[config.mk]
export PLATFORM = ihp-sg13g2
export DESIGN_NAME = proc_seq_gen
export DESIGN_NICKNAME = d
export VERILOG_FILES = /design/src/rtl/proc_seq_pkg.sv /design/src/rtl/proc_seq_gen_mem.sv /design/src/rtl/proc_seq_gen.sv
export SDC_FILE = /design/constraint.sdc
export NUM_CORES = 1
export LEC_CHECK = 0
export BUFFER_PORTS_ARGS = -buffer_cell sg13g2_buf_2
export CAP_MARGIN = 20
export CORE_ASPECT_RATIO = 0.75
export CORE_MARGIN = 24
export CORE_UTILIZATION = 58
export CTS_CLUSTER_SIZE = 7
export DETAILED_ROUTE_END_ITERATION = 12
export HOLD_SLACK_MARGIN = 0.15
export PLACE_DENSITY = 0.87
export SLEW_MARGIN = 25
export SYNTH_ARGS = -nofsm -noshare
export SYNTH_HDL_FRONTEND = slang
export SYNTH_SLANG_ARGS = --single-unit
[constraint.sdc]
create_clock -name clk -period 1.6 [get_ports clk]
set_clock_uncertainty 0.2 [all_clocks]
set_input_delay 0.24 -clock clk [delete_from_list [all_inputs] [get_ports clk]]
set_output_delay 0.24 -clock clk [all_outputs]
set_load 0.1 [all_outputs]
[src/rtl/proc_seq_pkg.sv]
// proc_seq_pkg: shared definitions for the processor stimulus sequencer.
// Holds the op encodings, the sequencer state enum and the helpers that
// locate each field inside a program entry:
//   [validBit] valid | [opBit] op | [addrLsb +: ADDR_W] addr | [DATA_W-1:0] data
package proc_seq_pkg;

  localparam logic OP_READ    = 1'b0;
  localparam logic OP_WRITE   = 1'b1;
  localparam int   LOOP_CNT_W = 16;

  typedef enum logic [2:0] {
    ST_IDLE,
    ST_FETCH,
    ST_REQ,
    ST_WAIT_RESP,
    ST_DONE
  } seqState_e;

  function automatic int instrWidth(input int addrW, input int dataW);
    return 2 + addrW + dataW;
  endfunction

  function automatic int validBit(input int addrW, input int dataW);
    return 1 + addrW + dataW;
  endfunction

  function automatic int opBit(input int addrW, input int dataW);
    return addrW + dataW;
  endfunction

  function automatic int addrLsb(input int dataW);
    return dataW;
  endfunction

endpackage

[src/rtl/proc_seq_gen_mem.sv]
// proc_prog_mem: program store for proc_seq_gen.
// DEPTH x INSTR_W, one synchronous write port, one asynchronous read port.
// Contents are deliberately not reset so a program survives rst_n.
// Ports:
//   clk    clock
//   we     write strobe (already qualified by the sequencer)
//   waddr  write index
//   wdata  entry to store
//   raddr  read index (the sequencer pc)
//   rdata  entry at raddr, combinational
module proc_prog_mem #(
  parameter int DEPTH   = 9,
  parameter int INSTR_W = 18,
  parameter int PC_W    = 4
) (
  input  logic               clk,
  input  logic               we,
  input  logic [PC_W-1:0]    waddr,
  input  logic [INSTR_W-1:0] wdata,
  input  logic [PC_W-1:0]    raddr,
  output logic [INSTR_W-1:0] rdata
);

  logic [INSTR_W-1:0] mem [DEPTH];

  always_ff @(posedge clk) begin
    if (we) mem[waddr] <= wdata;
  end

  assign rdata = mem[raddr];

endmodule

[src/rtl/proc_seq_gen.sv]
// proc_seq_gen: per-processor stimulus sequencer for the coherence system.
// Runs a loadable program of read/write operations against its cache
// controller over a valid/ready request channel, waits for read data and
// reports completion.
// Optional feature macro: PROC_SEQ_LOOP_EN -- the program repeats forever
// and the loop_cnt output counts completed passes (saturating).
// Ports:
//   clk, rst_n           clock, synchronous active-low reset
//   start                pulse: run program from entry 0 (IDLE/DONE only)
//   prog_we/addr/wdata   program load port (IDLE/DONE only, addr < DEPTH)
//   req_valid/ready      request handshake
//   req_op/addr/data     request payload (data is 0 for reads)
//   req_src              constant PROC_ID
//   resp_valid/data      read response
//   last_rdata           most recent accepted read data
//   busy, done           running / finished (done sticky until start)
//   err_stray            sticky: response seen outside WAIT_RESP
//   pc                   current program index
//   loop_cnt             completed passes (PROC_SEQ_LOOP_EN only)
module proc_seq_gen
  import proc_seq_pkg::*;
#(
  parameter  int ADDR_W  = 8,
  parameter  int DATA_W  = 8,
  parameter  int DEPTH   = 9,
  parameter  int PROC_ID = 0,
  localparam int PC_W    = (DEPTH > 1) ? $clog2(DEPTH) : 1,
  localparam int INSTR_W = instrWidth(ADDR_W, DATA_W)
) (
  input  logic               clk,
  input  logic               rst_n,
  input  logic               start,
  input  logic               prog_we,
  input  logic [PC_W-1:0]    prog_addr,
  input  logic [INSTR_W-1:0] prog_wdata,
  output logic               req_valid,
  input  logic               req_ready,
  output logic               req_op,
  output logic [ADDR_W-1:0]  req_addr,
  output logic [DATA_W-1:0]  req_data,
  output logic [1:0]         req_src,
  input  logic               resp_valid,
  input  logic [DATA_W-1:0]  resp_data,
  output logic [DATA_W-1:0]  last_rdata,
  output logic               busy,
  output logic               done,
  output logic               err_stray,
`ifdef PROC_SEQ_LOOP_EN
  output logic [LOOP_CNT_W-1:0] loop_cnt,
`endif
  output logic [PC_W-1:0]    pc
);

  localparam int VALID_B = validBit(ADDR_W, DATA_W);
  localparam int OP_B    = opBit(ADDR_W, DATA_W);
  localparam int ADDR_L  = addrLsb(DATA_W);

  seqState_e          state, stateNext;
  logic [INSTR_W-1:0] instr;
  logic               idleLike, memWe, lastEntry;
  logic               startRun, latchReq, handshake, advance;

  assign idleLike  = (state == ST_IDLE) || (state == ST_DONE);
  // Loads land before FETCH reads, so a load in the start cycle is seen.
  assign memWe     = prog_we && idleLike && (int'(prog_addr) < DEPTH);
  assign lastEntry = (int'(pc) == DEPTH - 1);
  assign busy      = (state == ST_FETCH) || (state == ST_REQ) || (state == ST_WAIT_RESP);
  assign handshake = (state == ST_REQ) && req_valid && req_ready;
  assign req_src   = 2'(PROC_ID);

  proc_prog_mem #(.DEPTH(DEPTH), .INSTR_W(INSTR_W), .PC_W(PC_W)) uMem (
    .clk   (clk),
    .we    (memWe),
    .waddr (prog_addr),
    .wdata (prog_wdata),
    .raddr (pc),
    .rdata (instr)
  );

  always_ff @(posedge clk) begin
    if (!rst_n) state <= ST_IDLE;
    else        state <= stateNext;
  end

  always_comb begin
    stateNext = state;
    startRun  = 1'b0;
    latchReq  = 1'b0;
    advance   = 1'b0;
    unique case (state)
      ST_IDLE, ST_DONE: if (start) begin
        startRun  = 1'b1;
        stateNext = ST_FETCH;
      end
      ST_FETCH: if (instr[VALID_B]) begin
        latchReq  = 1'b1;
        stateNext = ST_REQ;
      end else begin
        advance = 1'b1;
      end
      ST_REQ: if (handshake) begin
        if (req_op == OP_WRITE) advance = 1'b1;
        else                    stateNext = ST_WAIT_RESP;
      end
      ST_WAIT_RESP: if (resp_valid) advance = 1'b1;
      default: stateNext = ST_IDLE;
    endcase
    if (advance) begin
`ifdef PROC_SEQ_LOOP_EN
      stateNext = ST_FETCH;
`else
      stateNext = lastEntry ? ST_DONE : ST_FETCH;
`endif
    end
  end

  always_ff @(posedge clk) begin
    if (!rst_n) begin
      pc         <= '0;
      req_valid  <= 1'b0;
      req_op     <= 1'b0;
      req_addr   <= '0;
      req_data   <= '0;
      last_rdata <= '0;
      done       <= 1'b0;
      err_stray  <= 1'b0;
`ifdef PROC_SEQ_LOOP_EN
      loop_cnt   <= '0;
`endif
    end else begin
      if (resp_valid && (state != ST_WAIT_RESP)) err_stray <= 1'b1;
      if (startRun) begin
        pc        <= '0;
        done      <= 1'b0;
        err_stray <= 1'b0;
`ifdef PROC_SEQ_LOOP_EN
        loop_cnt  <= '0;
`endif
      end
      if (latchReq) begin
        req_valid <= 1'b1;
        req_op    <= instr[OP_B];
        req_addr  <= instr[ADDR_L +: ADDR_W];
        req_data  <= (instr[OP_B] == OP_WRITE) ? instr[DATA_W-1:0] : '0;
      end
      if (handshake) req_valid <= 1'b0;
      if ((state == ST_WAIT_RESP) && resp_valid) last_rdata <= resp_data;
      if (advance) begin
        if (!lastEntry) begin
          pc <= pc + 1'b1;
        end else begin
`ifdef PROC_SEQ_LOOP_EN
          pc <= '0;
          if (loop_cnt != '1) loop_cnt <= loop_cnt + 1'b1;
`else
          done <= 1'b1;
`endif
        end
      end
    end
  end

endmodule

* Word level (Yosys, flattened, before mapping) *
Memory sizes are Yosys's and may differ from the RTL's. A register that Yosys moved wholly into a read port is not among the register bits.
Cells that the tools add are included.

word-level totals
  bits in registers = 35
  bits in writable memories = 162
  bits of input ports = 36
  output and inout bits = 35
  memories = 1

operators by class
  add/subtract/negate cells = 1
  $lt $le $gt $ge = 1
  equality and inequality tests = 11
  muxes and demuxes = 26
  bitwise gates (word level) = 1
  reduce and logical (&&, ||, !) cells = 14

memory list
  memory    words  width  rd ports  clocked after memory_dff  write ports  line                    text
  uMem.mem  9      18     1         1                         1            proc_seq_gen_mem.sv:24  logic [INSTR_W-1:0] mem [DEPTH];

operators by type and width
  operator                                               count
  2-to-1 mux 3 bit                                       6
  2-to-1 mux 4 bit                                       4
  2-to-1 mux 1 bit                                       13
  inequality test 3 bit, second input constant           4
  case mux 3 bit (4 select lines)                        1
  2-to-1 mux 8 bit                                       1
  == test 3 x 2 -> 1 bit, second input constant          2
  logical AND 1 bit                                      6
  OR reduction 2 bit                                     3
  AND reduction 5 bit                                    1
  adder 4 x 1 -> 4 bit, second input constant            1
  == test 4 bit, second input constant                   1
  less-than comparator 4 bit, second input constant      1
  == test 3 x 1 -> 1 bit, second input constant          1
  == test 3 bit, second input constant                   1
  logical NOT 3 bit                                      1
  logical OR 1 bit                                       3
  inequality test 3 x 2 -> 1 bit, second input constant  1
  case mux 1 bit (3 select lines)                        1
  inequality test 2 bit, second input constant           1
  NOT 1 bit                                              1

* Longest topological paths before layout *
Gate-level depths: netlist of run 1.

  depth after elaboration = 7
  gate-level depth with buffers = 10
  mapped depth without buffers = 6

* By module *
A second synthesis of run 1 with hierarchy kept.

unflattened totals
  cells, all modules = 687
  area, all modules = 17,512.6 µm²

by module, submodules not included
  module         instances  cells each  area an instance (µm²)
  proc_prog_mem  1          500         14,395.4
  proc_seq_gen   1          187         3,117.1

* Worst setup path before layout of run 1 *
OpenSTA, ideal clock, no wires.

  kind = register to register
  from = reg pc[0]
  to = reg state[0]
  arrival time = 1,498 ps
  required time = 1,283 ps
  path slack = -215 ps
  cell stages (with the launch flop) = 9
  path buffers = 2
  cells stage by stage = dfrbpq_1 -> buf_4 -> mux2_1 -> or2_1 -> and4_1 -> a21o_2 -> buf_8 -> or3_1 -> and3_1

between the ends
  cells in the longest elaborated chain, start to end = 3

RTL lines
  what                    line                 text
  start, declared         proc_seq_gen.sv:51   output logic [PC_W-1:0] pc
  start signal, assigned  proc_seq_gen.sv:150  pc <= pc + 1'b1;
  == test 4 bit           proc_seq_gen.sv:66   assign lastEntry = (int'(pc) == DEPTH - 1);
  2-to-1 mux 3 bit        proc_seq_gen.sv:112  stateNext = lastEntry ? ST_DONE : ST_FETCH;
  2-to-1 mux 3 bit        proc_seq_gen.sv:108  if (advance) begin
  end signal, assigned    proc_seq_gen.sv:82   else state <= stateNext;
  end, declared           proc_seq_gen.sv:58   seqState_e state, stateNext;

Every way passes these cells.
A chain may end at the register's enable or synchronous reset.

==> results of run 1 <==
==> sequential cells by signal, summed over array words and instances, names as in the netlist, 3 cells and up <==
signal      flops
uMem.mem      162
pc              4
state           3
req_addr        8
req_data        8
last_rdata      8
==> power by group through the flow <==
| stage | clock, mW | sequential (mW) | combinational (mW) |
|---|---|---|---|
| global placement | 0 | 9.09 | 2.05 |
| finish | 4.69 | 9.17 | 4.26 |
| CTS | 4.51 | 8.98 | 3.63 |
| detailed placement | 0 | 9.13 | 2.11 |
| global route | 4.85 | 9.24 | 4.45 |
| floorplan | 0 | 9.13 | 1.58 |
==> path summary, 6_finish.rpt <==
kind | start | end | slack [ns] | cells after the start
worst max register to register | pc[0]$_SDFF_PN0_ | req_addr[7]$_SDFFE_PN0P_ | -0.13 | 9
worst min-delay path | uMem.mem[4][12]$_DFFE_PP_ | uMem.mem[4][12]$_DFFE_PP_ | 0.12 | 1
worst max-delay path | pc[0]$_SDFF_PN0_ | req_addr[7]$_SDFFE_PN0P_ | -0.13 | 9
worst min register to register | uMem.mem[4][12]$_DFFE_PP_ | uMem.mem[4][12]$_DFFE_PP_ | 0.12 | 1
==> area by class of cell <==
cell class	instances	area, µm²	share of cell area, %
Inverter	7	39.9	0.165
Sequential cell	197	9660	39.9
Multi-Input combinational cell	413	6200	25.6
Clock inverter	5	27.2	0.112
Timing Repair Buffer	398	5320	22.0
Tie cell	199	1440	5.96
Clock buffer	51	1520	6.27
==> kinds of logic (layout without fill, tap and decap cells) <==
| logic type | after synthesis | in the layout |
|---|---|---|
| other cells | 2 | 199 |
| mux | 197 | 197 |
| flops | 197 | 197 |
| buf+inv | 75 | 461 |
| simple gates | 139 | 139 |
| compound gates | 77 | 77 |
==> worst register-to-register path, stage by stage, from the launching register on <==
cell and delay (ns):
dfrbpq_2 0.24, buf_4 0.15, nand2b_1 0.09, nand4_1 0.19, and4_1 0.16, a221oi_1 0.14, buf_2 0.15, buf_8 0.11
nand2_2 0.06, o21ai_1 0.08
==> what timing repair did <==
item | in CTS | in global routing
pin swaps | 0 | 27
hold endpoints to repair | 197 | 14
setup endpoints to repair | 1 | 136
hold buffers | 206 | 14
gates resized for setup | 3 | 37
setup buffers | 0 | 27
==> per-stage QoR <==
step           utilization (%)  total power, mW  hold WS (ns)
4_1_cts                   84.4             17.1         0.119
3_5_place_dp              66.8             11.2        0.0802
6_report                  86.5             18.1         0.123
3_3_place_gp              66.8             11.1        0.0725
5_1_grt                   86.5             18.5         0.145
2_1_floorplan                -             10.7        0.0969
==> synth_stat cells (6+ instances only) <==
cell type    n  area, µm²
a21oi_1     52        472
buf_1       28        203
buf_2       18        163
buf_4       19        276
dfrbpq_1   197       9650
inv_1        6       32.7
mux2_1     164       2980
mux4_1      33       1260
nand2_1     80        581
nand2b_1     7       63.5
nand3_1      7       63.5
nor2_1       9       65.3
o21ai_1     22        200
==> layer usage <==
metal / routed length (µm) / global-route usage [%]
Metal2: 25200 / 33.1
Metal3: 20400 / 19.0
Metal4: 4650 / 0.950
Metal5: 127 / 0
==> summary.md, run 1 <==
| Metric | Value |
|---|---|
| Critical Path RT | 1.63 ns |
| Clock share of power | between 20% and 30% |
| CTS buffer count | 49 |
| CTS tree | built |
| Xor/xnor cell area share of the yosys netlist | 0% |
| Slowest CP cell | dfrbpq_2 |
| Final instance area | 24,200 µm² |
| CP endpoint kind | register |
| Routed vias | 8,416 |
| Sequential share of the synthesized area | between 50% and 60% |
| Main combinational cell family by area after synthesis | multiplexers |
| Failing checks | fanout limit, setup timing |
| Vias per inst | 6.63 |
| Setup TNS | -1.79 ns |
| Crit path DAT | 1.75 ns |
| Commonest non-fill, non-tap cell in the layout | dlygate4sd3_1 |
| Switch Pwr | 3.93 mW |
| # diodes | 0 |
| # Taps | 0 |
| Row count | 38 |
| Period utilisation layout | 108% |
| Cell variety after synth | 33 |
| Htree depth | 5 |
| Largest net degree at the start of global routing | 17 |
| Pleak | between 500 and 600 nW |
| Inst Count DP | approximately 970 |
| Worst skew pair latency | roughly 0.38 ns |
| DRC errors left | 0 |
| Sw frac | 21.7% |
| Yosys warns | 1 |
| WL/cell | 39.7 µm |
| Final setup violating endpoints | 28 |
| IO buf count | between 60 and 70 |
| Post-layout min period | 1.73 ns |
| Max-fanout violation count | 1 |
| Post-Place Setup Slack | -0.0316 ns |
| Area delta synth->final | 46.4% |
| Sequential Power Share | between 50 and 60% |
| Post-route ant nets | 0 |
| Remaining global-route overflow | 0 |
| Die Y | 194 µm |
| CP max FO | 8 |
| Initial antenna violation count | 0 |
| Flops & latches, synth | 197 |
| Drt pass-1 iters | 5 |
| Fin nets | 1,301 |
| Outcome | complete, but fails checks |
| Most frequent cells in the layout | 220 x dlygate4sd3_1, 197 x tiehi, 190 x dfrbpq_1 |
| Final wirelength | 50,400 µm |
| Comb power frac | 23.5% |
| # Max-Cap Violations | 0 |
| Worst-case clock buffer depth | 3 |
| Iteration-0 DRC Markers | approximately 800 |
| Compound-gate portion of the synthesized area | under 10% |
| Fillers | 708 |
| Top delay family on crit path | simple AND/OR/NAND/NOR gates |
| Kind of critical path | register to register |
| Max VDD drop | roughly 13,000 µV |
| Post-synthesis mux area share | ~26% |
| Starting Density | 59.1% |
| Gate Count Post-Synth | between 600 and 700 |
| Critical path, cell by cell | buf_4 -> nand2b_1 -> nand4_1 -> and4_1 -> a221oi_1 -> buf_2 -> buf_8 -> nand2_2 -> o21ai_1 |
| CP peak stage delay | 0.24 ns |
| Slew @ Worst Pin | 0.298 ns |
| Post-Layout Cell Count | 1,270 |
| Ratio of cells with drive above 1 in the final layout | between 15 and 20% |
| Simple-gate area share of the yosys netlist | under 10% |
| Clk sinks | 197 |
| Worst setup margin | -0.126 ns |
| Total internal power | roughly 14 mW |
| Clock slew at reported path FFs | 0.03 ns |
| DP Wirelength | 21,700 µm |
| Die ar. | ~47,000 µm² |
| Maximum clock frequency | between 0.5 and 0.6 GHz |
| All-layer global routing usage | 12.8% |
| CP Buf/Inv Count | 3 |
| Placed cell areas | approximately 19,000 µm² |
| Core Area | 28,000 µm² |
| Mapped Area | 16,500 µm² |
| Pins Over Slew Limit | 0 |
| RSZ-0062 raised after global routing | true |
| Width of the die | 243 µm |
| HP Class | register to register |
| Relative slew slack | 88.1% |
| Root Buffer | buf_8 |
| Crit start category | register |
| Synth Area per Inst | 24.1 µm² |
| Global-route wire length before repair | 67,000 µm |
| Vias in the first global route | 8,162 |
| GP Congestion | 0.503 |
| PD cells | 748 nW/µm² |
| Final Hold Viols | 0 |
| Most used DFF post-synth | dfrbpq_1 |
| # IOs | 71 |
Power figures use the tool's default switching activity.
==> inputs of run 2 (changes only) <==
--- a/config.mk
+++ b/config.mk
@@ -13,7 +13,7 @@
 export CTS_CLUSTER_SIZE = 7
 export DETAILED_ROUTE_END_ITERATION = 12
 export HOLD_SLACK_MARGIN = 0.15
-export PLACE_DENSITY = 0.87
+export PLACE_DENSITY = 0.79
 export SLEW_MARGIN = 25
 export SYNTH_ARGS = -nofsm -noshare
 export SYNTH_HDL_FRONTEND = slang
==> summary.md, run 2 (synthesized netlist as in run 1, its figures left out) <==
| Metric | Value |
|---|---|
| Outcome | complete, but fails checks |
| Failing checks | fanout limit, setup timing |
| Fin nets | 1,297 |
| Slowest CP cell | a221oi_1 |
| Clock slew at reported path FFs | 0.03 ns |
| Root Buffer | buf_8 |
| RSZ-0062 raised after global routing | true |
| Max-fanout violation count | 1 |
| Htree depth | 5 |
| Hold slack | 0.130 ns |
| Core Area | 28,000 µm² |
| Crit path DAT | 1.64 ns |
| Kind of critical path | register to register |
| HP Class | register to register |
| Global-route wire length before repair | between 50,000 and 60,000 µm |
| DP Wirelength | 22,900 µm |
| CP peak stage delay | between 0.2 and 0.25 ns |
| CP Buf/Inv Count | 2 |
| Number of flip-flops in the largest register | 162 |
| Critical path, cell by cell | nor2b_2 -> nand3_1 -> buf_4 -> and4_1 -> a221oi_1 -> buf_4 -> nand2_1 -> o21ai_1 |
| Metal4 wire length | 1740 µm |
| Maximum clock frequency | 0.625 GHz |
| # Max-Cap Violations | 0 |
| PD cells | 730 nW/µm² |
| IO buf count | just under 70 |
| GP Congestion | between 0.5 and 0.6 |
| Relative slew slack | around 90% |
| CP endpoint kind | register |
| Pins Over Slew Limit | 0 |
| Post-Place Setup Slack | -0.0109 ns |
| Area delta synth->final | 46.2% |
| Critical Path RT | roughly 1.6 ns |
| Crit start category | register |
| Final Util | 86.4% |
| Die Y | 194 µm |
| Starting Density | 59.1% |
| Commonest non-fill, non-tap cell in the layout | dlygate4sd3_1 |
| Final Hold Viols | 0 |
| Worst setup margin | -0.000528 ns |
| Die ar. | 47,200 µm² |
| Final wirelength | 40,100 µm |
| Clk sinks | 197 |
| Remaining global-route overflow | 0 |
| # Taps | 0 |
| Vias in the first global route | 7,895 |
| Post-layout min period | 1.60 ns |
| CTS tree | built |
| DRC errors left | 0 |
| Most frequent cells in the layout | 216 x dlygate4sd3_1, 197 x tiehi, 190 x dfrbpq_1 |
| All-layer global routing usage | 11.0% |
| Ratio of cells with drive above 1 in the final layout | 15.0% |
| Largest net degree at the start of global routing | 17 |
| Slew @ Worst Pin | between 0.2 and 0.3 ns |
| WL/cell | 31.6 µm |
| Drt pass-1 iters | 5 |
| CTS buffer count | 49 |
| Post-route ant nets | 0 |
| # IOs | 71 |
| # diodes | 0 |
| DR WL Metal3 | 16,600 µm |
| Pleak | 507 nW |
| Fillers | about 740 |
| Worst skew pair latency | 0.38 ns |
| Top reg by flops | uMem.mem |
| Iteration-0 DRC Markers | 631 |
| Routed vias | ~7,500 |
| Most frequent CP cell | buf_4 |
| WL Metal2 | 21,700 µm |
| Initial antenna violation count | 0 |
| Row count | 38 |
| Vias per inst | 5.94 |
| Max VDD drop | 24,600 µV |
| Worst-case clock buffer depth | 3 |
| Final setup violating endpoints | 1 |
| Period utilisation layout | 100% |
| Width of the die | ~240 µm |
| CP max FO | 8 |
| Top delay family on crit path | simple AND/OR/NAND/NOR gates |
==> run 2: worst paths after layout <==
path,start,endpoint,slack (ns),cells after the start
max,state[1]$_SDFFE_PN0P_,req_data[7]$_SDFFE_PN0P_,-0.0005,8
min,uMem.mem[4][9]$_DFFE_PP_,uMem.mem[4][9]$_DFFE_PP_,0.13,1
max reg2reg,state[1]$_SDFFE_PN0P_,req_data[7]$_SDFFE_PN0P_,-0.0005,8
min reg2reg,uMem.mem[4][9]$_DFFE_PP_,uMem.mem[4][9]$_DFFE_PP_,0.13,1
==> run 2: what timing repair did <==
action,CTS,global route
endpoints found under the hold margin,197,10
setup endpoints to repair,2,139
resized for setup,3,25
setup buffers,0,21
pin swaps,0,10
hold buffers,207,10
==> run 2: through the flow <==
step           cell area (µm²)   TNS [ns]  total power, mW  instances
6_report                 24200  -0.000528             17.6       1266
5_1_grt                  24200     -0.931             18.1       1266
4_1_cts                  23800          0             17.2       1236
3_5_place_dp             18800    -0.0109             11.3        973
3_3_place_gp             18800          0             11.1        973
2_1_floorplan            18000          0             10.7        884
==> run 2: area by class of cell <==
cell class / count / area (µm²) / area share (%)
timing repair buffer: 394 / 5320 / 22.0
clock inverter: 5 / 27.2 / 0.113
sequential: 197 / 9660 / 40.0
multi-input combinational: 413 / 6170 / 25.5
clock buffer: 51 / 1520 / 6.28
inverter: 7 / 41.7 / 0.173
tie: 199 / 1440 / 5.97
==> run 2: power breakdown <==
part	total, mW	switching [mW]	internal, mW
Sequential	9.05	0.494	8.56
Clock	4.58	1.59	2.99
Combinational	4.01	1.39	2.61
Total	17.6	3.48	14.2
==> run 2: layer usage <==
layer	GRT usage [%]	part of all wire, %
Metal2	28.4	54
Metal5	0	0.11
Metal4	0.489	4.3
Metal3	16.7	41
==> inputs of run 3 (changes only) <==
--- a/config.mk
+++ b/config.mk
@@ -6,14 +6,15 @@
 export NUM_CORES = 1
 export LEC_CHECK = 0
 export BUFFER_PORTS_ARGS = -buffer_cell sg13g2_buf_2
-export CAP_MARGIN = 20
-export CORE_ASPECT_RATIO = 0.75
+export CAP_MARGIN = 10
+export CORE_ASPECT_RATIO = 1.5
 export CORE_MARGIN = 24
 export CORE_UTILIZATION = 58
 export CTS_CLUSTER_SIZE = 7
 export DETAILED_ROUTE_END_ITERATION = 12
 export HOLD_SLACK_MARGIN = 0.15
 export PLACE_DENSITY = 0.79
+export SETUP_SLACK_MARGIN = 0.4
 export SLEW_MARGIN = 25
 export SYNTH_ARGS = -nofsm -noshare
 export SYNTH_HDL_FRONTEND = slang
==> summary.md, run 3 (synthesized netlist as in run 1, its figures left out) <==
| Metric | Value |
|---|---|
| Maximum clock frequency | 0.500 GHz |
| Starting Density | 58.8% |
| Setup TNS | -13.64 ns |
| Worst-case clock buffer depth | 3 |
| Final setup violating endpoints | 159 |
| Number of flip-flops in the largest register | 162 |
| # Taps | 0 |
| Top reg by flops | uMem.mem |
| Final wirelength | 55,900 µm |
| Relative slew slack | between 80% and 90% |
| Post-Place Setup Slack | -0.130 ns |
| RSZ-0062 raised after global routing | true |
| Area delta synth->final | 54.2% |
| Worst r2r dst | req_data[4]$_SDFFE_PN0P_ |
| Largest net degree at the start of global routing | 17 |
| Fillers | 558 |
| Inst Count DP | 968 |
| Htree depth | 5 |
| Outcome | complete, but fails checks |
| Pleak | 495 nW |
| Vias in the first global route | roughly 8,400 |
| CP endpoint kind | register |
| IO buf count | 68 |
| Vias per inst | 7.01 |
| Width of the die | 186 µm |
| Critical Path RT | 1.63 ns |
| Routed vias | 9,021 |
| Worst hold path cell count | 1 |
| Post-route ant nets | 0 |
| # Max-Cap Violations | 0 |
| Final Hold Viols | 0 |
| Kind of critical path | register to register |
| Most frequent cells in the layout | 214 x dlygate4sd3_1, 197 x tiehi, 174 x dfrbpq_1 |
| # IOs | 71 |
| Ratio of cells with drive above 1 in the final layout | 20.5% |
| Row count | 54 |
| Period utilisation layout | 125% |
| Die Y | 255 µm |
| Root Buffer | buf_8 |
| Slew @ Worst Pin | 0.312 ns |
| Crit path from | pc[0]$_SDFF_PN0_ |
| Worst setup margin | -0.401 ns |
| Crit path DAT | 2.03 ns |
| Failing checks | fanout limit, setup timing |
| Worst skew pair latency | 0.38 ns |
| Drt pass-1 iters | 5 |
| Crit start category | register |
| R2r setup slk | -0.40 ns |
| Remaining global-route overflow | 0 |
| Die ar. | 47,400 µm² |
| Post-layout min period | around 2 ns |
| CTS tree | built |
| Commonest non-fill, non-tap cell in the layout | dlygate4sd3_1 |
| Post-Layout Cell Count | 1,287 |
| All-layer global routing usage | between 10% and 20% |
| Iteration-0 DRC Markers | 1,112 |
| Hold path start | uMem.mem[7][1]$_DFFE_PP_ |
| Core Area | 28,100 µm² |
| Reg2Reg Depth | 9 |
| Max-fanout violation count | 1 |
| WL/cell | 43.4 µm |
| CTS buffer count | 49 |
| CP max FO | 8 |
| Fin nets | 1,318 |
| Hold EP | uMem.mem[7][1]$_DFFE_PP_ |
| Pins Over Slew Limit | 0 |
| Reg2reg start | pc[0]$_SDFF_PN0_ |
| Clock slew at reported path FFs | about 0.03 ns |
| Clk sinks | 197 |
| HP Class | register to register |
| Max VDD drop | 10,700 µV |
| Global-route wire length before repair | a little under 70,000 µm |
| GP Congestion | between 0.5 and 0.6 |
| DRC errors left | 0 |
| Initial antenna violation count | 0 |
| PD cells | 730 nW/µm² |
| # diodes | 0 |
| DP Wirelength | 22,300 µm |
[run 3: cell count changes in the layout (fill, tap and decap cells not counted), moves of 16 or more]
cell / change
dfrbpq_1: -16
buf_2: -29
nand2_2: +19
dfrbpq_2: +16
nand2_1: -19
buf_8: +54
[run 3: worst max-delay path, cell delays in order, from the launching register on]
cell      delay [ns]
dfrbpq_2        0.25
buf_8           0.12
nand2b_1        0.09
nand4_1         0.22
and4_1          0.20
a221oi_1        0.27
buf_4           0.22
buf_8           0.11
nand2_1         0.09
o21ai_1         0.08
[run 3: through the flow]
| step | total power, mW | hold slack [ns] | utilization [%] | area, µm² |
|---|---|---|---|---|
| finish | 18.6 | 0.132 | 90.7 | 25500 |
| global route | 19.0 | 0.143 | 90.7 | 25500 |
| CTS | 17.5 | 0.0892 | 88.7 | 24900 |
| detailed placement | 11.3 | 0.0752 | 66.7 | 18800 |
| global placement | 11.1 | 0.0699 | 66.7 | 18800 |
| floorplan | 10.7 | 0.0969 | - | 18500 |
[run 3: power by group]
group          switching (mW)  internal (mW)  total [mW]
clock                    1.79           3.00        4.78
combinational            1.77           2.86        4.64
sequential              0.633           8.57        9.20
total                    4.19           14.4        18.6
[run 3: cell type report]
type	instances	area, µm²	area share (%)
multi-input cells	413	6320	24.8
clock buffers	51	1520	5.95
flip-flops and latches	197	9690	38.0
tie cells	199	1440	5.66
clock inverters	5	27.2	0.107
inverters	7	39.9	0.157
repair buffers	415	6470	25.4
[run 3: repair_timing]
item / CTS / global route
pin swaps: 23 / 27
setup buffers: 32 / 17
endpoints found under the hold margin: 197 / 3
gates resized for setup: 126 / 80
hold buffers: 212 / 2
endpoints found under the setup margin: 223 / 226
[run 3: how the worst max path moves through the flow]
| stage | endpoint | cells past startpoint | slack, ns |
|---|---|---|---|
| after floorplan | state[0]$_SDFFE_PN0P_ | 8 | 0.03 |
| after global placement | req_addr[0]$_SDFFE_PN0P_ | 7 | -0.07 |
| after detailed placement | req_addr[5]$_SDFFE_PN0P_ | 7 | -0.13 |
| after CTS | req_data[1]$_SDFFE_PN0P_ | 8 | 0.06 |
| after global routing | req_addr[3]$_SDFFE_PN0P_ | 9 | -0.42 |
| final | req_data[4]$_SDFFE_PN0P_ | 9 | -0.40 |
[run 3: layer usage]
metal   up-vias  routed length (µm)  GRT usage [%]  share of wire, %
Metal3      892               19400           16.6                35
Metal2     4483               27600           36.3                49
Metal5        -                  73              0              0.13
Metal4       20                8790           1.47                16
Metal1     3626                   -              -                 -
